Note: the PDK is modified. The flow below ran on IHP SG13G2 with a modified .lib file, in which the cells' delays, pin capacitances and power were randomly rescaled. The results are therefore not those of the original IHP SG13G2. The other PDK files (.lef, .gds, wire RC) are unchanged.

[config.mk]
export PLATFORM = ihp-sg13g2
export DESIGN_NAME = rk4_step_sequencer
export DESIGN_NICKNAME = d
export VERILOG_FILES = /design/src/rtl/rk4_step_sequencer.sv
export SDC_FILE = /design/constraint.sdc
export NUM_CORES = 1
export LEC_CHECK = 0
export ABC_AREA = 1
export BUFFER_PORTS_ARGS = -buffer_cell sg13g2_buf_2
export CAP_MARGIN = 20
export CORE_ASPECT_RATIO = 0.5
export CORE_MARGIN = 20
export CORE_UTILIZATION = 45
export DETAILED_ROUTE_END_ITERATION = 6
export GPL_TIMING_DRIVEN = 0
export LIB_FILES = /design/modified/sg13g2_stdcell_typ_1p20V_25C.lib
export PLACE_DENSITY = 0.78
export SLEW_MARGIN = 15
export SYNTH_ARGS = -nofsm -noshare
export SYNTH_HDL_FRONTEND = slang
export SYNTH_SLANG_ARGS = --single-unit
[constraint.sdc]
create_clock -name clk -period 2.76 [get_ports clk]
set_clock_uncertainty 0.2 [all_clocks]
set_input_delay 0.414 -clock clk [delete_from_list [all_inputs] [get_ports clk]]
set_output_delay 0.414 -clock clk [all_outputs]
set_load 0.01 [all_outputs]
[src/rtl/rk4_step_sequencer.sv]
`default_nettype none
// ============================================================================
// Module   : rk4_step_sequencer
// Purpose  : Control FSM for one shared RK4 derivative-evaluation datapath
//            (RLC state: charge q, current z). It steps the datapath through
//            the four slope stages k1..k4, commits the weighted slope sum,
//            and repeats for a programmed number of steps per start command.
// Ports    : clk, rst        - clock, synchronous active-high reset
//            start, n_steps  - run request; n_steps is latched on acceptance
//            abort           - ends a run early (no done pulse)
//            busy, done      - run in progress / one-cycle completion pulse
//            step_cnt        - steps committed in the current or last run
//            eval_req/_ack   - handshake with the derivative unit
//            eval_stage      - stage index 0..3 (k1..k4)
//            offs_sel        - state offset: 0 none, 1 dt/2, 2 dt
//            acc_w           - stage weight 1,2,2,1
//            acc_clr, acc_en - weighted-slope accumulator control
//            commit          - apply state += dt/6 * acc
//            err             - sticky eval_ack timeout flag
// Options  : RK4_TIMEOUT_EN  - enables the per-stage eval_ack timeout
//            (TIMEOUT cycles); otherwise EVAL waits indefinitely, err = 0.
// Revision : 1.0 - initial release
// ============================================================================
module rk4_step_sequencer #(
    parameter int STEP_W  = 16,
    parameter int TIMEOUT = 64
) (
    input  logic              clk,
    input  logic              rst,
    input  logic              start,
    input  logic              abort,
    input  logic [STEP_W-1:0] n_steps,
    output logic              busy,
    output logic              done,
    output logic [STEP_W-1:0] step_cnt,
    output logic              eval_req,
    output logic [1:0]        eval_stage,
    output logic [1:0]        offs_sel,
    output logic [1:0]        acc_w,
    input  logic              eval_ack,
    output logic              acc_clr,
    output logic              acc_en,
    output logic              commit,
    output logic              err
);

    localparam logic [1:0] S_IDLE   = 2'd0;
    localparam logic [1:0] S_EVAL   = 2'd1;
    localparam logic [1:0] S_COMMIT = 2'd2;

    // Per-stage lookup tables, stage 0 in the least significant pair.
    localparam logic [7:0]        c_OFFS_TAB = {2'd2, 2'd1, 2'd1, 2'd0};
    localparam logic [7:0]        c_WGT_TAB  = {2'd1, 2'd2, 2'd2, 2'd1};
    localparam logic [STEP_W-1:0] c_STEP_ONE = STEP_W'(1);

    logic [1:0]        r_state,    w_state_nxt;
    logic [1:0]        r_stage,    w_stage_nxt;
    logic [1:0]        r_offs_sel, w_offs_sel_nxt;
    logic [1:0]        r_acc_w,    w_acc_w_nxt;
    logic [STEP_W-1:0] r_n_steps,  w_n_steps_nxt;
    logic [STEP_W-1:0] r_step_cnt, w_step_cnt_nxt;
    logic              r_done,     w_done_nxt;
    logic              w_acc_clr;
    logic              w_timeout;

    // ------------------------------------------------------------------------
    // State register
    // ------------------------------------------------------------------------
    always_ff @(posedge clk) begin
        if (rst) begin
            r_state    <= S_IDLE;
            r_stage    <= 2'd0;
            r_offs_sel <= 2'd0;
            r_acc_w    <= 2'd0;
            r_n_steps  <= '0;
            r_step_cnt <= '0;
            r_done     <= 1'b0;
        end else begin
            r_state    <= w_state_nxt;
            r_stage    <= w_stage_nxt;
            r_offs_sel <= w_offs_sel_nxt;
            r_acc_w    <= w_acc_w_nxt;
            r_n_steps  <= w_n_steps_nxt;
            r_step_cnt <= w_step_cnt_nxt;
            r_done     <= w_done_nxt;
        end
    end

    // ------------------------------------------------------------------------
    // Next-state logic
    // ------------------------------------------------------------------------
    always_comb begin
        w_state_nxt    = r_state;
        w_stage_nxt    = r_stage;
        w_offs_sel_nxt = 2'd0;
        w_acc_w_nxt    = 2'd0;
        w_n_steps_nxt  = r_n_steps;
        w_step_cnt_nxt = r_step_cnt;
        w_done_nxt     = 1'b0;
        w_acc_clr      = 1'b0;

        case (r_state)
            S_IDLE: begin
                // abort has priority over a simultaneous start
                if (start && !abort) begin
                    w_step_cnt_nxt = '0;
                    if (n_steps != '0) begin
                        w_state_nxt   = S_EVAL;
                        w_stage_nxt   = 2'd0;
                        w_n_steps_nxt = n_steps;
                        w_acc_clr     = 1'b1;
                    end else begin
                        w_done_nxt = 1'b1;
                    end
                end
            end

            S_EVAL: begin
                if (abort) begin
                    w_state_nxt = S_IDLE;
                end else if (eval_ack) begin
                    if (r_stage == 2'd3) begin
                        w_state_nxt = S_COMMIT;
                    end else begin
                        w_stage_nxt = r_stage + 2'd1;
                    end
                end else if (w_timeout) begin
                    w_state_nxt = S_IDLE;
                end
            end

            S_COMMIT: begin
                // The commit strobe is already on the wire this cycle, so the
                // count always includes it, even when aborting.
                w_step_cnt_nxt = r_step_cnt + c_STEP_ONE;
                if (abort) begin
                    w_state_nxt = S_IDLE;
                end else if ((r_step_cnt + c_STEP_ONE) == r_n_steps) begin
                    w_state_nxt = S_IDLE;
                    w_done_nxt  = 1'b1;
                end else begin
                    // Clear in the transition cycle so stage 0 of the next
                    // step can accumulate on its very first cycle.
                    w_state_nxt = S_EVAL;
                    w_stage_nxt = 2'd0;
                    w_acc_clr   = 1'b1;
                end
            end

            default: begin
                w_state_nxt = S_IDLE;
            end
        endcase

        // Stage fields are registered and only non-zero while in EVAL.
        if (w_state_nxt == S_EVAL) begin
            w_offs_sel_nxt = c_OFFS_TAB[{w_stage_nxt, 1'b0} +: 2];
            w_acc_w_nxt    = c_WGT_TAB[{w_stage_nxt, 1'b0} +: 2];
        end else begin
            w_stage_nxt = 2'd0;
        end
    end

    // ------------------------------------------------------------------------
    // Optional eval_ack timeout
    // ------------------------------------------------------------------------
`ifdef RK4_TIMEOUT_EN
    localparam int c_WAIT_W = $clog2(TIMEOUT + 1);

    logic [c_WAIT_W-1:0] r_wait_cnt;
    logic                r_err;
    logic                w_start_ok;

    assign w_start_ok = (r_state == S_IDLE) && start && !abort;
    // Fires on the TIMEOUT-th consecutive unacknowledged request cycle.
    assign w_timeout  = (r_state == S_EVAL) && !eval_ack &&
                        (r_wait_cnt == c_WAIT_W'(TIMEOUT - 1));

    always_ff @(posedge clk) begin
        if (rst) begin
            r_wait_cnt <= '0;
            r_err      <= 1'b0;
        end else begin
            // Any cycle outside EVAL or any ack precedes a fresh stage entry.
            if ((r_state != S_EVAL) || eval_ack) begin
                r_wait_cnt <= '0;
            end else begin
                r_wait_cnt <= r_wait_cnt + c_WAIT_W'(1);
            end
            if (w_start_ok) begin
                r_err <= 1'b0;
            end else if (w_timeout && !abort) begin
                r_err <= 1'b1;
            end
        end
    end

    assign err = r_err;
`else
    assign w_timeout = 1'b0;
    assign err       = 1'b0;
`endif

    // ------------------------------------------------------------------------
    // Outputs
    // ------------------------------------------------------------------------
    assign busy       = (r_state != S_IDLE);
    assign eval_req   = (r_state == S_EVAL);
    assign commit     = (r_state == S_COMMIT);
    assign acc_en     = eval_req && eval_ack;
    assign acc_clr    = w_acc_clr;
    assign done       = r_done;
    assign step_cnt   = r_step_cnt;
    assign eval_stage = r_stage;
    assign offs_sel   = r_offs_sel;
    assign acc_w      = r_acc_w;

endmodule

`default_nettype wire

[ihp-sg13g2_excerpts/config.mk]
# From ihp-sg13g2/config.mk (excerpt)
# The design's config.mk overrides what is set with ?=.
export DONT_USE_CELLS += \
sg13g2_lgcp_1 \
sg13g2_sighold \
sg13g2_slgcp_1 \
sg13g2_dfrbp_2
export IO_PLACER_V ?= Metal2
export IO_PLACER_H ?= Metal3
export MIN_ROUTING_LAYER    ?= Metal2
export MAX_ROUTING_LAYER    ?= Metal5
[ihp-sg13g2_excerpts/tech.lef]
# From ihp-sg13g2/lef/sg13g2_tech.lef (excerpt)
LAYER Metal2
  TYPE ROUTING ;
  DIRECTION VERTICAL ;
  PITCH 0.48 ;
  WIDTH 0.20 ;
END Metal2
LAYER Metal3
  TYPE ROUTING ;
  DIRECTION HORIZONTAL ;
  PITCH 0.42 ;
  WIDTH 0.20 ;
END Metal3
LAYER Metal4
  TYPE ROUTING ;
  DIRECTION VERTICAL ;
  PITCH 0.48 ;
  WIDTH 0.20 ;
END Metal4
LAYER Metal5
  TYPE ROUTING ;
  DIRECTION HORIZONTAL ;
  PITCH 0.42 ;
  WIDTH 0.20 ;
END Metal5
# From ihp-sg13g2/lef/sg13g2_stdcell.lef (excerpt)
SITE CoreSite
  CLASS CORE ;
  SIZE 0.48 BY 3.78 ;
END CoreSite
[ihp-sg13g2_excerpts/setRC.tcl]
# From ihp-sg13g2/setRC.tcl (excerpt)
# Resistance in kohm and capacitance in pF, per um of wire. Final timing uses extracted values instead.
set_layer_rc -layer Metal2 -resistance 2.53519E-03 -capacitance 1.69121E-04
set_layer_rc -layer Metal3 -resistance 1.54329E-03 -capacitance 1.82832E-04
set_layer_rc -layer Metal4 -resistance 6.31424E-04 -capacitance 1.66454E-04
set_layer_rc -layer Metal5 -resistance 6.84051E-04 -capacitance 8.57431E-05
set_wire_rc -signal -resistance 2.07259E-03 -capacitance 1.73072E-04
set_wire_rc -clock -resistance 2.48603E-03 -capacitance 1.44812E-04
[ihp-sg13g2_excerpts/modified/cells.lib]
/* modified .lib (not the original values) */
/* An excerpt, not the whole library; the values are the modified ones that the flow read. It holds,
   for a selection of cell families, the type with the most total area after synthesis (run 1). It
   also covers part of the worst setup path after layout (run 1). Delay tables are given for some
   arcs of that path, cut to the rows and columns near its slews and loads. Where several tables fit
   an arc's edges, the slowest sets its delay; tables that set no delay on this path are left out.
   The other tables are samples, cut to their first index points. Everything else is left out. */
/* /design/modified/sg13g2_stdcell_typ_1p20V_25C.lib (modified) */
library (sg13g2_stdcell_typ_1p20V_25C) {
  delay_model : table_lookup;
  capacitive_load_unit (1,pf);
  leakage_power_unit : "1pW";
  time_unit : "1ns";
  voltage_unit : "1V";
  nom_voltage : 1.2;
  power_lut_template (POWER_7x7ds1) {
    variable_1 : input_transition_time;
    variable_2 : total_output_net_capacitance;
  }
  lu_table_template (TIMING_DELAY_7x7ds1) {
    variable_1 : input_net_transition;
    variable_2 : total_output_net_capacitance;
  }
  power_lut_template (passive_POWER_7x1ds1) {
    variable_1 : input_transition_time;
  }
  cell (sg13g2_a21o_1) {
    area : 12.7008;
    pin (X) {
      direction : "output";
      function : "((A1*A2)+B1)";
      timing () {
        related_pin : "A1";
        timing_sense : positive_unate;
        timing_type : combinational;
        when : "!B1";
        cell_fall (TIMING_DELAY_7x7ds1) {
          index_1 ("0.0186, 0.0966, 0.174");
          index_2 ("0.001, 0.0234, 0.039");
          values ( \
            "0.0727047, 0.122979, 0.151189", \
            "0.0963121, 0.147122, 0.175471", \
            "0.112182, 0.164384, 0.192949" \
          );
        }
      }
    }
    pin (A1) {
      direction : "input";
      capacitance : 0.00298934;
    }
    pin (A2) {
      direction : "input";
      capacitance : 0.00308807;
    }
    pin (B1) {
      direction : "input";
      capacitance : 0.00289479;
    }
  }
  cell (sg13g2_a21oi_1) {
    area : 9.072;
    cell_leakage_power : 44.646;
    pin (Y) {
      direction : "output";
      function : "!((A1*A2)+B1)";
      internal_power () {
        related_pin : "B1";
        rise_power (POWER_7x7ds1) {
          index_1 ("0.0186, 0.0966");
          index_2 ("0.001, 0.0234, 0.039");
          values ( \
            "0.00116853, 0.00140168, 0.00138017", \
            "0.00113756, 0.00127201, 0.00129703" \
          );
        }
      }
    }
    pin (A1) {
      direction : "input";
      capacitance : 0.00331531;
    }
    pin (A2) {
      direction : "input";
      capacitance : 0.00335444;
    }
    pin (B1) {
      direction : "input";
      capacitance : 0.00316612;
    }
  }
  cell (sg13g2_buf_1) {
    area : 7.2576;
    cell_leakage_power : 39.7141;
    pin (X) {
      direction : "output";
      function : "A";
    }
    pin (A) {
      direction : "input";
      capacitance : 0.00307821;
    }
  }
  cell (sg13g2_buf_2) {
    area : 9.072;
    pin (X) {
      direction : "output";
      function : "A";
      timing () {
        related_pin : "A";
        timing_sense : positive_unate;
        timing_type : combinational;
        cell_fall (TIMING_DELAY_7x7ds1) {
          index_1 ("0.0186, 0.0966, 0.174, 0.3294");
          index_2 ("0.001, 0.0468");
          values ( \
            "0.053722, 0.10786", \
            "0.0856493, 0.140931", \
            "0.10664, 0.163598", \
            "0.136254, 0.197399" \
          );
        }
      }
    }
    pin (A) {
      direction : "input";
      capacitance : 0.00356219;
    }
  }
  cell (sg13g2_dfrbpq_1) {
    area : 48.9888;
    cell_leakage_power : 316.52;
    pin (Q) {
      direction : "output";
      function : "IQ";
    }
    pin (CLK) {
      direction : "input";
      capacitance : 0.0034898;
      internal_power () {
        rise_power (passive_POWER_7x1ds1) {
          index_1 ("0.0186, 0.0966, 0.174");
          values ( \
            "0.00729089, 0.00703593, 0.00705335" \
          );
        }
      }
    }
    pin (D) {
      direction : "input";
      capacitance : 0.00178872;
    }
    pin (RESET_B) {
      direction : "input";
      capacitance : 0.00640919;
    }
    ff (IQ,IQN) {
      clear : "RESET_B'";
      clocked_on : "CLK";
      next_state : "D";
    }
  }
  cell (sg13g2_dfrbpq_2) {
    area : 50.8032;
    pin (Q) {
      direction : "output";
      function : "IQ";
      timing () {
        related_pin : "CLK";
        timing_sense : non_unate;
        timing_type : rising_edge;
        cell_rise (TIMING_DELAY_7x7ds1) {
          index_1 ("0.0186, 0.0966");
          index_2 ("0.001, 0.0468, 0.078");
          values ( \
            "0.234471, 0.334943, 0.395926", \
            "0.287039, 0.387499, 0.448435" \
          );
        }
      }
    }
    pin (CLK) {
      direction : "input";
      capacitance : 0.00350162;
    }
    pin (D) {
      direction : "input";
      capacitance : 0.00179333;
    }
    pin (RESET_B) {
      direction : "input";
      capacitance : 0.00646471;
    }
    ff (IQ,IQN) {
      clear : "RESET_B'";
      clocked_on : "CLK";
      next_state : "D";
    }
  }
  cell (sg13g2_inv_1) {
    area : 5.4432;
    cell_leakage_power : 26.4613;
    pin (Y) {
      direction : "output";
      function : "!(A)";
    }
    pin (A) {
      direction : "input";
      capacitance : 0.00332624;
    }
  }
  cell (sg13g2_inv_2) {
    area : 7.2576;
    pin (Y) {
      direction : "output";
      function : "!(A)";
      timing () {
        related_pin : "A";
        timing_sense : negative_unate;
        timing_type : combinational;
        cell_fall (TIMING_DELAY_7x7ds1) {
          index_1 ("0.0186, 0.0966, 0.174");
          index_2 ("0.001, 0.0468");
          values ( \
            "0.0162646, 0.0673669", \
            "0.032165, 0.110214", \
            "0.0403845, 0.142119" \
          );
        }
      }
    }
    pin (A) {
      direction : "input";
      capacitance : 0.00658286;
    }
  }
  cell (sg13g2_nand2_1) {
    area : 7.2576;
    cell_leakage_power : 60.9342;
    pin (Y) {
      direction : "output";
      function : "!(A*B)";
      timing () {
        related_pin : "A";
        timing_sense : negative_unate;
        timing_type : combinational;
        cell_rise (TIMING_DELAY_7x7ds1) {
          index_1 ("0.0186, 0.0966, 0.174");
          index_2 ("0.001, 0.0234");
          values ( \
            "0.0233995, 0.0894661", \
            "0.0450168, 0.133398", \
            "0.0558047, 0.168207" \
          );
        }
      }
      internal_power () {
        related_pin : "B";
        rise_power (POWER_7x7ds1) {
          index_1 ("0.0186, 0.0966, 0.174");
          index_2 ("0.001, 0.0234, 0.039");
          values ( \
            "0.00172634, 0.00185691, 0.00183506", \
            "0.00159133, 0.00173643, 0.00174103", \
            "0.00169429, 0.00168186, 0.0017147" \
          );
        }
      }
    }
    pin (A) {
      direction : "input";
      capacitance : 0.00291479;
    }
    pin (B) {
      direction : "input";
      capacitance : 0.0030079;
    }
  }
  cell (sg13g2_nor2_1) {
    area : 7.2576;
    cell_leakage_power : 33.1694;
    pin (Y) {
      direction : "output";
      function : "!(A+B)";
      timing () {
        related_pin : "B";
        timing_sense : negative_unate;
        timing_type : combinational;
        cell_rise (TIMING_DELAY_7x7ds1) {
          index_1 ("0.174, 0.3294, 0.6408");
          index_2 ("0.001, 0.0234");
          values ( \
            "0.0763281, 0.255365", \
            "0.0945395, 0.318455", \
            "0.119057, 0.413272" \
          );
        }
      }
    }
    pin (A) {
      direction : "input";
      capacitance : 0.00407451;
    }
    pin (B) {
      direction : "input";
      capacitance : 0.00391154;
    }
  }
  cell (sg13g2_o21ai_1) {
    area : 9.072;
    cell_leakage_power : 69.652;
    pin (Y) {
      direction : "output";
      function : "!((A1+A2)*B1)";
      timing () {
        related_pin : "A1";
        timing_sense : negative_unate;
        timing_type : combinational;
        cell_rise (TIMING_DELAY_7x7ds1) {
          index_1 ("0.0186, 0.0966");
          index_2 ("0.001, 0.0234, 0.039");
          values ( \
            "0.0755309, 0.252699, 0.374012", \
            "0.107744, 0.289316, 0.410949" \
          );
        }
      }
    }
    pin (A1) {
      direction : "input";
      capacitance : 0.00377614;
    }
    pin (A2) {
      direction : "input";
      capacitance : 0.00374147;
    }
    pin (B1) {
      direction : "input";
      capacitance : 0.00359479;
    }
  }
  cell (sg13g2_or3_1) {
    area : 12.7008;
    cell_leakage_power : 73.1538;
    pin (X) {
      direction : "output";
      function : "(A+B+C)";
      timing () {
        related_pin : "A";
        timing_sense : positive_unate;
        timing_type : combinational;
        cell_rise (TIMING_DELAY_7x7ds1) {
          index_1 ("0.0186, 0.0966");
          index_2 ("0.001, 0.0234");
          values ( \
            "0.096189, 0.196974", \
            "0.157109, 0.258481" \
          );
        }
      }
    }
    pin (A) {
      direction : "input";
      capacitance : 0.00254235;
    }
    pin (B) {
      direction : "input";
      capacitance : 0.00247708;
    }
    pin (C) {
      direction : "input";
      capacitance : 0.00235502;
    }
  }
  cell (sg13g2_tiehi) {
    area : 7.2576;
    cell_leakage_power : 24.3878;
    pin (L_HI) {
      direction : "output";
      function : "1";
    }
  }
  cell (sg13g2_xnor2_1) {
    area : 14.5152;
    cell_leakage_power : 107.122;
    pin (Y) {
      direction : "output";
      function : "!(A^B)";
      timing () {
        related_pin : "A";
        timing_sense : non_unate;
        timing_type : combinational;
        cell_rise (TIMING_DELAY_7x7ds1) {
          index_1 ("0.0186, 0.0966, 0.174");
          index_2 ("0.001, 0.0234, 0.039");
          values ( \
            "0.0516763, 0.177094, 0.26253", \
            "0.0778409, 0.207654, 0.293435", \
            "0.0940948, 0.234049, 0.320571" \
          );
        }
      }
    }
    pin (A) {
      direction : "input";
      capacitance : 0.00837647;
    }
    pin (B) {
      direction : "input";
      capacitance : 0.00758158;
    }
  }
}
The following results are with the modified .lib, not the original.
## After elaboration in Yosys (flattened, before gate mapping)

Index checks and enable logic that the tools add are counted.

- Register bits after elaboration: 41
- Latch bits: 0
- Memory bits (writable): 0
- Memory bits (read-only): 0
- Input bits: 21
- Memories: 0

- $add $sub $neg: 2
- Multiply operators: 0
- Divide/modulo/power cells: 0
- $lt $le $gt $ge: 0
- Equal/unequal tests: 6
- Shift-type cells: 2
- Muxes and demuxes: 28
- Bitwise logic cells: 1
- Reductions and logical operators: 10

Operator list:

| cell | count |
|---|---|
| $pmux W16 S2 | 1 |
| $mux W2 | 12 |
| $add A16 B1 Y16 const B | 1 |
| $eq A16 B16 Y1 | 1 |
| $mux W16 | 1 |
| $reduce_bool A16 Y1 | 1 |
| $shiftx A8 B4 Y2 const A | 2 |
| $pmux W2 S3 | 2 |
| $mux W1 | 10 |
| $eq A2 B1 Y1 const B | 2 |
| $eq A2 B2 Y1 const B | 2 |
| $pmux W1 S2 | 2 |
| $reduce_bool A2 Y1 | 2 |
| $reduce_and A3 Y1 | 1 |
| $add A2 B1 Y2 const B | 1 |
| $logic_and A1 B1 Y1 | 2 |
| $logic_not A2 Y1 | 1 |
| $ne A2 B2 Y1 const B | 1 |
| $reduce_and A2 Y1 | 1 |
| $reduce_or A2 Y1 | 1 |
| $logic_not A1 Y1 | 1 |
| $not A1 Y1 | 1 |

## Depth between registers and ports, before layout

Gate-level depths: netlist (run 1).

- Depth in word-level cells: 8
- Depth in mapped cells: 21

## Worst setup path before layout (run 1)

Ideal clock, no wire load.

- Path type: flip-flop to output port
- From: register r_step_cnt[0] (netlist: step_cnt[0])
- To: output acc_clr
- Arrival: 1967 ps
- Required time: 2146 ps
- Path slack: 179 ps
- Stages on the path, launching flop included: 16
- Buffers on the path: 1
- Cells stage by stage: dfrbpq_1 > nand3_1 > buf_4 > nor2b_2 > nand4_1 > nor2b_2 > nand3_1 > nor2b_2 > nand4_1 > nand2b_1 > nand3_1 > nand2_1 > nor2b_1 > a21oi_1 > a21oi_2 > inv_1

- Word-level cells in the longest chain between the ends: 5

Ends and longest elaborated chain:

| element | line | RTL |
|---|---|---|
| start, declared | 61 | `logic [STEP_W-1:0] r_step_cnt, w_step_cnt_nxt;` |
| start signal, assigned | 84 | `r_step_cnt <= w_step_cnt_nxt;` |
| $add A16 B1 Y16 | 138 | `end else if ((r_step_cnt + c_STEP_ONE) == r_n_steps) begin` |
| $eq A16 B16 Y1 | 138 |  |
| $mux W1 | 138 |  |
| $mux W1 | 136 | `if (abort) begin` |
| $pmux W1 S2 | 102 | `case (r_state)` |
| end, declared | 41 | `output logic acc_clr,` |

Every way passes these cells.

## Final worst setup path (run 1)

- From: register r_step_cnt[1] (netlist: step_cnt[1])
- To: output acc_clr

Same word-level chain as after synthesis.

## Use of the excerpt's cells after synthesis (run 1)

Cells by type:

| cell | count | area of all instances (µm²) |
|---|---|---|
| dfrbpq_1 | 40 | 1959.6 |
| nand2_1 | 76 | 551.6 |
| a21oi_1 | 42 | 381.0 |
| inv_1 | 44 | 239.5 |
| o21ai_1 | 18 | 163.3 |
| buf_1 | 10 | 72.6 |
| nor2_1 | 10 | 72.6 |
| xnor2_1 | 4 | 58.1 |
| a21o_1 | 4 | 50.8 |
| or3_1 | 1 | 12.7 |
| tiehi | 1 | 7.3 |
| types not in the excerpt (15) | 86 | 860.0 |
| all cells | 336 | 4429.0 |

## Cell delays on the worst setup path of the routed design (run 1)

With extracted wires. A load is pins plus wire; the timer also models wire resistance, so a delay can differ from the table's value at that load.

- Path type: flip-flop to output port
- Launch clock arrival: 0.1611 ns

Arcs:

| cell | pins | transitions | input wire delay (ns) | input slew (ns) | fanout | load capacitance (pF) | cell delay (ns) |
|---|---|---|---|---|---|---|---|
| dfrbpq_2 | CLK -> Q | rise -> rise | 0.0000 | 0.0246 | 2 | 0.0089 | 0.2559 |
| nand3_1 | C -> Y | rise -> fall | 0.0001 | 0.0460 | 1 | 0.0057 | 0.0978 |
| buf_4 | A -> X | fall -> fall | 0.0000 | 0.0763 | 3 | 0.0243 | 0.0935 |
| buf_2 | A -> X | fall -> fall | 0.0004 | 0.0298 | 1 | 0.0118 | 0.0711 |
| nor3_2 | A -> Y | fall -> rise | 0.0002 | 0.0270 | 1 | 0.0094 | 0.1188 |
| nand4_1 | A -> Y | rise -> fall | 0.0001 | 0.1047 | 4 | 0.0194 | 0.2464 |
| nor2_1 | B -> Y | fall -> rise | 0.0002 | 0.2536 | 1 | 0.0038 | 0.1112 |
| nand4_1 | A -> Y | rise -> fall | 0.0000 | 0.0934 | 1 | 0.0052 | 0.1202 |
| buf_2 | A -> X | fall -> fall | 0.0000 | 0.1076 | 4 | 0.0240 | 0.1162 |
| nor2_2 | B -> Y | fall -> rise | 0.0004 | 0.0443 | 2 | 0.0121 | 0.0798 |
| nand3_1 | A -> Y | rise -> fall | 0.0002 | 0.0744 | 4 | 0.0152 | 0.1579 |
| a21o_1 | A1 -> X | fall -> fall | 0.0002 | 0.1600 | 1 | 0.0038 | 0.1158 |
| nand2_1 | A -> Y | fall -> rise | 0.0000 | 0.0242 | 2 | 0.0137 | 0.0632 |
| nor2b_2 | B_N -> Y | rise -> rise | 0.0002 | 0.0763 | 2 | 0.0087 | 0.1397 |
| a21oi_1 | A2 -> Y | rise -> fall | 0.0001 | 0.0772 | 1 | 0.0088 | 0.0795 |
| a21oi_2 | A1 -> Y | fall -> rise | 0.0001 | 0.0574 | 2 | 0.0139 | 0.0745 |
| inv_2 | A -> Y | rise -> fall | 0.0002 | 0.0708 | 1 | 0.0063 | 0.0348 |
| buf_2 | A -> X | fall -> fall | 0.0001 | 0.0227 | 1 | 0.0124 | 0.0688 |

- Arrival: 2.2090 ns
- Required time: 2.1460 ns
- Path slack: -0.0630 ns

The following results are with the modified .lib, not the original.
==> metrics.txt, run 1 <==
status=finished, violations left; failing checks=negative setup slack; DR vias=roughly 2500; R2R cell count=22; IO Port Bufs=48; Worst EP arrival=around 2200 ps; CTS clock-pin slew for the worst setup and hold paths=approximately 20 ps; GPL Wtd Cong=0.521; slowest stage delay, CP=260 ps; VDD IR max=4.91 mV; max_cap viols=0; final WL=between 9 and 10 mm; Worst Hold Depth=2; Area contributors post-synth=dfrbpq_1, nand2_1, a21oi_1; Die X=between 150 and 200 µm; Initial Util=between 40% and 50%; Final Cycle Share=102%; share of cells above drive strength 1=approximately a fifth; clock sink total=40; P_leak=~100 nW; crit-path max FO=4; initial antenna violation count=0; synthesized area=4430 µm²; top-count cell post-synth=nand2_1; number of global-route vias before repair=around 2500; Total Routing Usage GR=under 10%; pins over their fanout limit=0; TritonCTS clock tree=built; standard-cell rows=17; H-tree lvl count=3; CP Class=register to output port; Fillers=500; fmax=between 300 and 400 MHz; Worst path most repeated cell=buf_2; synthesis-stage register bit count=40; core area=approximately 9000 µm²; hold path start=rst; worst relative slew slack=about 83%; Antenna diodes=0; Hold Crit Class=input port to register; tap cells=0; cts bufs inserted=9; Worst Max-Slew Pin Slew=~420 ps; Syn Area/Cell=roughly 13 µm²; Worst Hold Path EP=step_cnt[4]; final worst slack=-63.0 ps; Worst Path Required=about 2200 ps; Min Clock Period, post-route=2820 ps; number of max-slew violations in the final report=0; Ys Warns=1; top-area cell type share of the netlist area=between 40 and 50%; Area growth syn-to-layout=29.6%; critical path launch point type=register; Residual DRC=0; Worst-Skew Late Latency=about 160 ps; top cells by count, synth=nand2_1, inv_1, a21oi_1; first-pass GRT wire length=roughly 16 mm; clk root buf=buf_8; critical path capture point type=output port; IO Count=50; dpl ws=-245 ps; Clock Path Buffers=2; Synth Flop Type=dfrbpq_1; Reg-to-Reg End=done; cell count after synthesis=~340; HPWL after detailed placement=7.44 mm; Pre-antenna DRT Iters=4; RSZ-0062 raised after global routing=true; Worst Hold Slack=about 180 ps; DRT antenna net count=0; Critical R2R Launch=step_cnt[1]; GRT Residual Overflow=0; CP max-delay cell=dfrbpq_2; Die H=roughly 110 µm; DR iter-0 viols=around 120; pwr dens=about 180 nW/µm²; cell taking the most area after synthesis=dfrbpq_1; worst-path cell chain=nand3_1 -> buf_4 -> buf_2 -> nor3_2 -> nand4_1 -> nor2_1 -> nand4_1 -> buf_2 -> nor2_2 -> nand3_1 -> a21o_1 -> nand2_1 -> nor2b_2 -> a21oi_1 -> a21oi_2 -> inv_2 -> buf_2; largest net degree at the start of global routing=9; Avg Vias per Cell=5.26; final setup vio count=1; Die ar.=about 20000 µm²; net total in the final layout=497; flop2flop setup slack=around 10 ps; final hold vios=0; WL/cell=between 20 and 25 µm; register area share after synthesis=between 40% and 50%; synth unique cells=26
-- kinds of logic after synthesis --
kind of cell / count (synthesis) / share of synthesized area [%]
DFF: 40 / 44.2
xor gates and xnor gates: 4 / 1.31
buffers and inverters: 55 / 7.37
and+or+nand+nor: 168 / 32.3
AOI/OAI and AO/OA: 67 / 14.4
other: 2 / 0.328
-- sequential cells by signal (all words and copies together), names as in the netlist --
register and count:
eval_stage 2, acc_w 1, step_cnt 16, done 1, offs_sel 2, r_state 2
r_n_steps 16
-- metal layers --
layer	global-route usage, %	vias to the layer above	wire [µm]
Metal1	-	1374	-
Metal4	0	0	265
Metal3	11.6	49	4620
Metal2	16.7	1070	4940
Metal5	0	-	0
-- area by class of cell --
cell class,count,area (µm²),area share (%)
Buffer,11,87.1,1.52
Sequential cell,40,1970,34.3
Tie cell,41,298,5.18
Clock buffer,9,212,3.70
Timing Repair Buffer,90,757,13.2
Inverter,44,243,4.24
Multi-Input combinational cell,239,2180,37.9
-- worst max-delay path, delay by kind of cell, from the launching register on --
kind / cells / cell delay (ps)
AND/OR/NAND/NOR: 9 / 1140
buffers and inverters: 5 / 380
AO/OA/AOI/OAI: 3 / 270
flip-flops: 1 / 260
-- what timing repair did --
action,CTS,global route
setup endpoints to repair,6,7
setup buffers,33,6
hold buffers,0,0
resized for setup,6,20
pin swaps,6,15
gates cloned,0,0
-- per-stage QoR --
stage / setup TNS, ps / instances / utilization (%) / area, µm² / power [W]
4_1_cts: -47.3 / 475 / 63.4 / 5690 / 0.00101
3_5_place_dp: -497 / 433 / 58.2 / 5220 / 0.000621
2_1_floorplan: 0 / 375 / - / 4710 / 0.000589
5_1_grt: -838 / 474 / 64.0 / 5740 / 0.00105
6_report: -63.0 / 474 / 64.0 / 5740 / 0.00101
3_3_place_gp: -236 / 423 / 57.3 / 5150 / 0.000617
-- layout by cell type, fill, tap and decap left out, types with 8 or more instances in the layout --
cell	instances
a21oi_1	41
nor2_1	8
o21ai_1	18
buf_8	9
buf_1	43
nand2b_1	14
nand2_2	11
nand2_1	67
inv_1	42
nand3_1	37
dfrbpq_1	36
buf_2	57
nand4_1	10
tiehi	40
-- where the power goes --
part           switching (W)   total, W  internal [W]
logic              0.0000585  0.0000847     0.0000262
registers         0.00000825   0.000541      0.000532
clock network       0.000182   0.000381      0.000199
total               0.000249    0.00101      0.000757
-- worst max-delay path by stage --
stage                 from       to  slack (ps)
2_1_floorplan  step_cnt[0]  acc_clr         180
3_3_place_gp   step_cnt[0]  acc_clr        -200
3_5_place_dp   step_cnt[0]  acc_clr        -240
4_1_cts        step_cnt[2]  acc_clr         -40
5_1_grt        step_cnt[1]  acc_clr        -240
6_report       step_cnt[1]  acc_clr         -60
Note: power is estimated with default switching activity, not from simulation.
==> inputs of run 2 (changes only) <==
--- a/config.mk
+++ b/config.mk
@@ -14,7 +14,8 @@
 export DETAILED_ROUTE_END_ITERATION = 6
 export GPL_TIMING_DRIVEN = 0
 export LIB_FILES = /design/modified/sg13g2_stdcell_typ_1p20V_25C.lib
-export PLACE_DENSITY = 0.78
+export PLACE_DENSITY_LB_ADDON = 0.08
+export SETUP_SLACK_MARGIN = 0.5
 export SLEW_MARGIN = 15
 export SYNTH_ARGS = -nofsm -noshare
 export SYNTH_HDL_FRONTEND = slang
The following results are with the modified .lib, not the original.
==> run 2 against run 1 <==
  * The run still ends with negative setup slack unresolved
  * First-iteration DRC count decreased by 17%
  * Die area unchanged
  * Cell count decreased by 1.1%
  * Sequential power about the same
  * Global-route usage about the same
  * Via count decreased by 1.8%
  * Worst setup slack improved by 27 ps
  * Critical path type unchanged
  * Largest cell class unchanged
==> metrics.txt, run 2 (same netlist as run 1, synthesis figures left out) <==
status=finished, violations left (unchanged); failing checks=negative setup slack (unchanged); Worst EP arrival=2180 ps (was 2210 ps); first-pass GRT wire length=15.8 mm (was 15.7 mm); Min Clock Period, post-route=2800 ps (was 2820 ps); IO Port Bufs=48 (unchanged); most frequent cells in the layout=nand2_1, buf_2, buf_1 (unchanged); CP max-delay cell=dfrbpq_2 (unchanged); cts bufs inserted=9 (unchanged); worst relative slew slack=84.0% (was 83.3%); Die ar.=19900 µm² (unchanged); final hold vios=0 (unchanged); RSZ-0062 raised after global routing=true (unchanged); core area=8980 µm² (unchanged); pwr dens=180 nW/µm² (was 175 nW/µm²); Clock Path Buffers=2 (unchanged); standard-cell rows=17 (unchanged); DRT antenna net count=0 (unchanged); GRT Residual Overflow=0 (unchanged); Area growth syn-to-layout=29.1% (was 29.6%); CTS clock-pin slew for the worst setup and hold paths=30 ps (was 20 ps); initial antenna violation count=0 (unchanged); Worst path most repeated cell=nand3_1 (was buf_2); Worst Path Required=2150 ps (about the same); Worst Hold Depth=2 (unchanged); R2R cell count=20 (was 22); tap cells=0 (unchanged); fmax=358 MHz (was 354 MHz); H-tree lvl count=3 (unchanged); Final Cycle Share=101% (was 102%); setup TNS=-36.2 ps (was -63.0 ps); P_leak=102 nW (was 100 nW); max_cap viols=0 (unchanged); crit-path max FO=3 (was 4); Worst Hold Slack=186 ps (was 182 ps); share of cells above drive strength 1=20.9% (was 20.7%); Die H=110 µm (unchanged); VDD IR max=3.12 mV (was 4.91 mV); commonest non-fill, non-tap cell in the layout=nand2_1 (unchanged); worst-path cell chain=nand3_1 -> buf_4 -> nor2b_2 -> nand4_1 -> nor2b_2 -> nand3_1 -> nor2b_2 -> nand3_1 -> buf_1 -> nand2b_2 -> nand3_1 -> nand2_1 -> nand3_1 -> nor2b_2 -> a21oi_2 -> a21oi_2 -> inv_2 -> buf_2 (was nand3_1 -> buf_4 -> buf_2 -> nor3_2 -> nand4_1 -> nor2_1 -> nand4_1 -> buf_2 -> nor2_2 -> nand3_1 -> a21o_1 -> nand2_1 -> nor2b_2 -> a21oi_1 -> a21oi_2 -> inv_2 -> buf_2); IO Count=50 (unchanged); Avg Vias per Cell=5.22 (was 5.26); pins over their fanout limit=0 (unchanged); Fillers=510 (was 500); TritonCTS clock tree=built (unchanged); critical path launch point type=register (unchanged); final worst slack=-36.2 ps (was -63.0 ps); clk root buf=buf_8 (unchanged); net total in the final layout=487 (was 497); Antenna diodes=0 (unchanged); slowest stage delay, CP=270 ps (was 260 ps); Initial Util=49.3% (unchanged); final WL=9.91 mm (was 9.82 mm); HPWL after detailed placement=7.77 mm (was 7.44 mm); clock sink total=40 (unchanged); Die X=180 µm (unchanged); number of max-slew violations in the final report=0 (unchanged); GPL Wtd Cong=0.511 (was 0.521); Pre-antenna DRT Iters=4 (unchanged); Worst Max-Slew Pin Slew=401 ps (was 418 ps); Worst-Skew Late Latency=160 ps (about the same); final setup vio count=1 (unchanged); largest net degree at the start of global routing=9 (unchanged); number of global-route vias before repair=2552 (was 2523); DR iter-0 viols=100 (was 121); Residual DRC=0 (unchanged); DR vias=2447 (was 2493); critical path capture point type=output port (unchanged); CP Class=register to output port (unchanged); WL/cell=21.1 µm (was 20.7 µm); Total Routing Usage GR=6.89% (was 6.93%); Hold Crit Class=input port to register (unchanged)
run 2: path summary, 6_finish.rpt:
check	from	end	slack [ps]
max	step_cnt[0]	acc_clr	-40
min	rst	step_cnt[4]	190
max reg2reg	step_cnt[0]	offs_sel[0]	170
min reg2reg	step_cnt[15]	step_cnt[15]	240
run 2: final cells by class:
cell class,instances,area [µm²],area share (%)
timing repair buffer,80,675,11.8
multi-input combinational,239,2200,38.5
clock buffer,14,249,4.35
inverter,44,243,4.25
buffer,11,87.1,1.52
tie,41,298,5.20
sequential,40,1970,34.4
run 2: where the power goes:
group | switching (W) | total, W | internal, W
logic | 0.0000561 | 0.0000806 | 0.0000245
registers | 0.00000838 | 0.000541 | 0.000532
clock network | 0.000191 | 0.000408 | 0.000216
total | 0.000256 | 0.00103 | 0.000773
run 2: timing repair:
action	4_1_cts	5_1_grt
pin swaps	8	4
setup buffers	20	2
gates resized for setup	11	6
hold buffers	0	0
setup endpoints to repair	10	9
run 2: critical path, delay by kind of cell (launching register included):
| family | cells | cell delay [ps] |
|---|---|---|
| flops | 1 | 270 |
| buf+inv | 4 | 290 |
| simple gates | 12 | 1330 |
| compound gates | 2 | 140 |
run 2: through the flow:
stage / total power [W] / cells / area [µm²] / utilization, % / setup slack, ps
2_1_floorplan: 0.000590 / 375 / 4740 / - / 306
3_3_place_gp: 0.000618 / 423 / 5170 / 57.7 / -81.9
3_5_place_dp: 0.000622 / 433 / 5250 / 58.5 / -140
4_1_cts: 0.00104 / 467 / 5680 / 63.3 / 6.85
5_1_grt: 0.00108 / 469 / 5720 / 63.7 / -218
6_report: 0.00103 / 469 / 5720 / 63.7 / -36.2
run 2: routing by layer:
metal	track usage (%)	wire (µm)
Metal2	16.0	4830
Metal3	12.0	4770
Metal4	0	280
Metal5	0	30
==> inputs of run 3 (changes only) <==
--- a/config.mk
+++ b/config.mk
@@ -16,6 +16,7 @@
 export LIB_FILES = /design/modified/sg13g2_stdcell_typ_1p20V_25C.lib
 export PLACE_DENSITY_LB_ADDON = 0.08
 export SETUP_SLACK_MARGIN = 0.5
+export SKIP_CTS_REPAIR_TIMING = 1
 export SLEW_MARGIN = 15
 export SYNTH_ARGS = -nofsm -noshare
 export SYNTH_HDL_FRONTEND = slang
==> constraint.sdc (replaced) <==
create_clock -name clk -period 2.76 [get_ports clk]
set_clock_uncertainty 0.2 [all_clocks]
set_input_delay 0.414 -clock clk [delete_from_list [all_inputs] [get_ports clk]]
set_output_delay 0.414 -clock clk [all_outputs]
set_load 0.02 [all_outputs]
The following results are with the modified .lib, not the original.
==> run 3 against run 2 <==
  * The flow still finishes with violations (negative setup slack)
  * Total power decreased by 0.19%
  * Cell count fell by 1.5%
  * Maximum frequency is 6.2% lower
  * Highest routed layer is now Metal4
==> metrics.txt, run 3 (same netlist as run 1, synthesis figures left out) <==
Final Cycle Share=108% (was 101%); switching power=0.000255 W (was 0.000256 W); HPWL after detailed placement=8.15 mm (was 7.77 mm); number of max-slew violations in the final report=0 (unchanged); Die H=110 µm (unchanged); R2R cell count=21 (was 20); final setup vio count=1 (unchanged); GR Util Metal4=0% (unchanged); flop2flop setup slack=70 ps (was 170 ps); Final Core Density=62.7% (was 63.7%); max_cap viols=0 (unchanged); DRT antenna net count=0 (unchanged); worst-path cell chain=nand3_1 -> buf_4 -> nor2b_2 -> nand4_1 -> buf_2 -> nor2b_2 -> nand3_1 -> buf_2 -> nor2b_2 -> nand3_1 -> nand2b_2 -> nand3_1 -> nand2_1 -> nand3_1 -> nor2b_2 -> a21oi_2 -> a21oi_2 -> inv_2 -> buf_2 (was nand3_1 -> buf_4 -> nor2b_2 -> nand4_1 -> nor2b_2 -> nand3_1 -> nor2b_2 -> nand3_1 -> buf_1 -> nand2b_2 -> nand3_1 -> nand2_1 -> nand3_1 -> nor2b_2 -> a21oi_2 -> a21oi_2 -> inv_2 -> buf_2); pwr dens=182 nW/µm² (was 180 nW/µm²); core area=8980 µm² (unchanged); fmax=335 MHz (was 358 MHz); share of cells above drive strength 1=19.0% (was 20.9%); Metal2 Use GR=15.9% (was 16.0%); sequential power share=52.7% (was 52.5%); VDD IR max=2.13 mV (was 3.12 mV); GRT busiest layer=Metal2 (unchanged); status=finished, violations left (unchanged); largest net degree at the start of global routing=9 (unchanged); Antenna diodes=0 (unchanged); Metal3 Use GR=12.4% (was 12.0%); final worst slack=-221 ps (was -36.2 ps); Hold Crit Class=input port to register (unchanged); Die X=180 µm (unchanged); internal power=0.000772 W (was 0.000773 W); Worst Hold Path EP=step_cnt[4] (unchanged); Buf/Inv on CP=5 (was 4); DR vias=2479 (was 2447); worst relative slew slack=85.1% (was 84.0%); Pwr Total=0.00103 W (about the same); final WL=9.99 mm (was 9.91 mm); number of global-route vias before repair=2474 (was 2552); Avg Vias per Cell=5.37 (was 5.22); pins over their fanout limit=0 (unchanged); CP max-delay cell=dfrbpq_2 (unchanged); clock power share=39.4% (was 39.6%); net total in the final layout=480 (was 487); Worst Max-Slew Pin Slew=373 ps (was 401 ps); GPL Wtd Cong=0.537 (was 0.511); crit-path max FO=6 (was 3); switching share of total power=24.8% (was 24.9%); CP delay by family, top=simple AND/OR/NAND/NOR gates (unchanged); GRT Residual Overflow=0 (unchanged); final hold vios=0 (unchanged); standard-cell rows=17 (unchanged); Pre-antenna DRT Iters=4 (unchanged); TritonCTS clock tree=built (unchanged); tap cells=0 (unchanged); cts bufs inserted=9 (unchanged); critical path capture point type=output port (unchanged); IO Port Bufs=48 (unchanged); Fillers=520 (was 510); initial antenna violation count=0 (unchanged); Worst-Skew Late Latency=160 ps (about the same); P_leak=103 nW (was 102 nW); WL/cell=21.6 µm (was 21.1 µm); Worst EP arrival=2370 ps (was 2180 ps); Clock Path Buffers=2 (unchanged); CTS clock-pin slew for the worst setup and hold paths=30 ps (about the same); Total Routing Usage GR=6.97% (was 6.89%); DR iter-0 viols=93 (was 100); Initial Util=49.3% (unchanged); most frequent cells in the layout=nand2_1, buf_2, inv_1 (was nand2_1, buf_2, buf_1); commonest non-fill, non-tap cell in the layout=nand2_1 (unchanged); critical path launch point type=register (unchanged); IO Count=50 (unchanged); Area growth syn-to-layout=27.1% (was 29.1%); failing checks=negative setup slack (unchanged); RSZ-0062 raised after global routing=true (unchanged); Worst Path Required=2150 ps (about the same); first-pass GRT wire length=15.7 mm (was 15.8 mm); Reg-to-Reg End=acc_w[0] (was offs_sel[0]); Critical R2R Launch=step_cnt[1] (was step_cnt[0]); Min Clock Period, post-route=2980 ps (was 2800 ps); logic gate share of total power=8.0% (was 7.8%); Worst path most repeated cell=nand3_1 (unchanged); H-tree lvl count=3 (unchanged); Worst Hold Depth=2 (unchanged); slowest stage delay, CP=300 ps (was 270 ps); clk root buf=buf_8 (unchanged); hold path start=rst (unchanged); Residual DRC=0 (unchanged); Die ar.=19900 µm² (unchanged); CP Class=register to output port (unchanged); clock sink total=40 (unchanged)
## run 3: worst reg2reg max path, stage delays in order, from the launching register on
cell and delay (ps):
dfrbpq_2 300, nand3_1 110, buf_4 110, nor2b_2 100, nand4_1 120, buf_2 110, nor2b_2 90, nand3_1 140
buf_2 120, nor2b_2 70, nand3_1 180, nand2_1 80, nand2b_1 70, nand2_1 60, nand3_1 90, nor2b_1 110
nand3_1 120, nand2_2 90, a21oi_2 90, inv_2 60, nand2_1 60, a21oi_1 60
## run 3: power by group through the flow
| stage | Clock [W] | Sequential (W) | Combinational [W] |
|---|---|---|---|
| CTS | 0.000414 | 0.000541 | 0.0000813 |
| global placement | 0 | 0.000544 | 0.0000750 |
| detailed placement | 0 | 0.000545 | 0.0000810 |
| global route | 0.000437 | 0.000542 | 0.0000935 |
| floorplan | 0 | 0.000543 | 0.0000487 |
| finish | 0.000404 | 0.000541 | 0.0000821 |
## run 3: stage by stage
stage                     setup slack [ps]  std cells  hold WS, ps  cell area (µm²)  TNS [ps]
after floorplan                        254        375          215             4750         0
after global placement               -70.9        423          218             5190     -70.9
after detailed placement              -152        433          219             5260      -204
after CTS                             -353        447          179             5510      -449
after global routing                  -346        462          178             5630      -706
final                                 -221        462          181             5630      -221
## run 3: how the worst max path moves through the flow
stage / from / endpoint / slack, ps / cells after the start
2_1_floorplan: step_cnt[0] / acc_clr / 250 / 15
5_1_grt: step_cnt[1] / acc_clr / -350 / 19
6_report: step_cnt[1] / acc_clr / -220 / 19
3_5_place_dp: step_cnt[0] / acc_clr / -150 / 17
4_1_cts: step_cnt[0] / acc_clr / -350 / 17
3_3_place_gp: step_cnt[0] / acc_clr / -70 / 17
## run 3: cell type report
cell class | count | area, µm² | share of cell area (%)
Sequential cell | 40 | 1970 | 34.9
Clock buffer | 14 | 249 | 4.42
Buffer | 11 | 87.1 | 1.55
Multi-Input combinational cell | 239 | 2160 | 38.4
Timing Repair Buffer | 73 | 626 | 11.1
Inverter | 44 | 243 | 4.32
Tie cell | 41 | 298 | 5.29
## run 3: metal layers
layer	vias up	wire length [µm]
Metal5	-	0
Metal1	1345	-
Metal2	1074	4770
Metal3	60	4930
Metal4	0	285
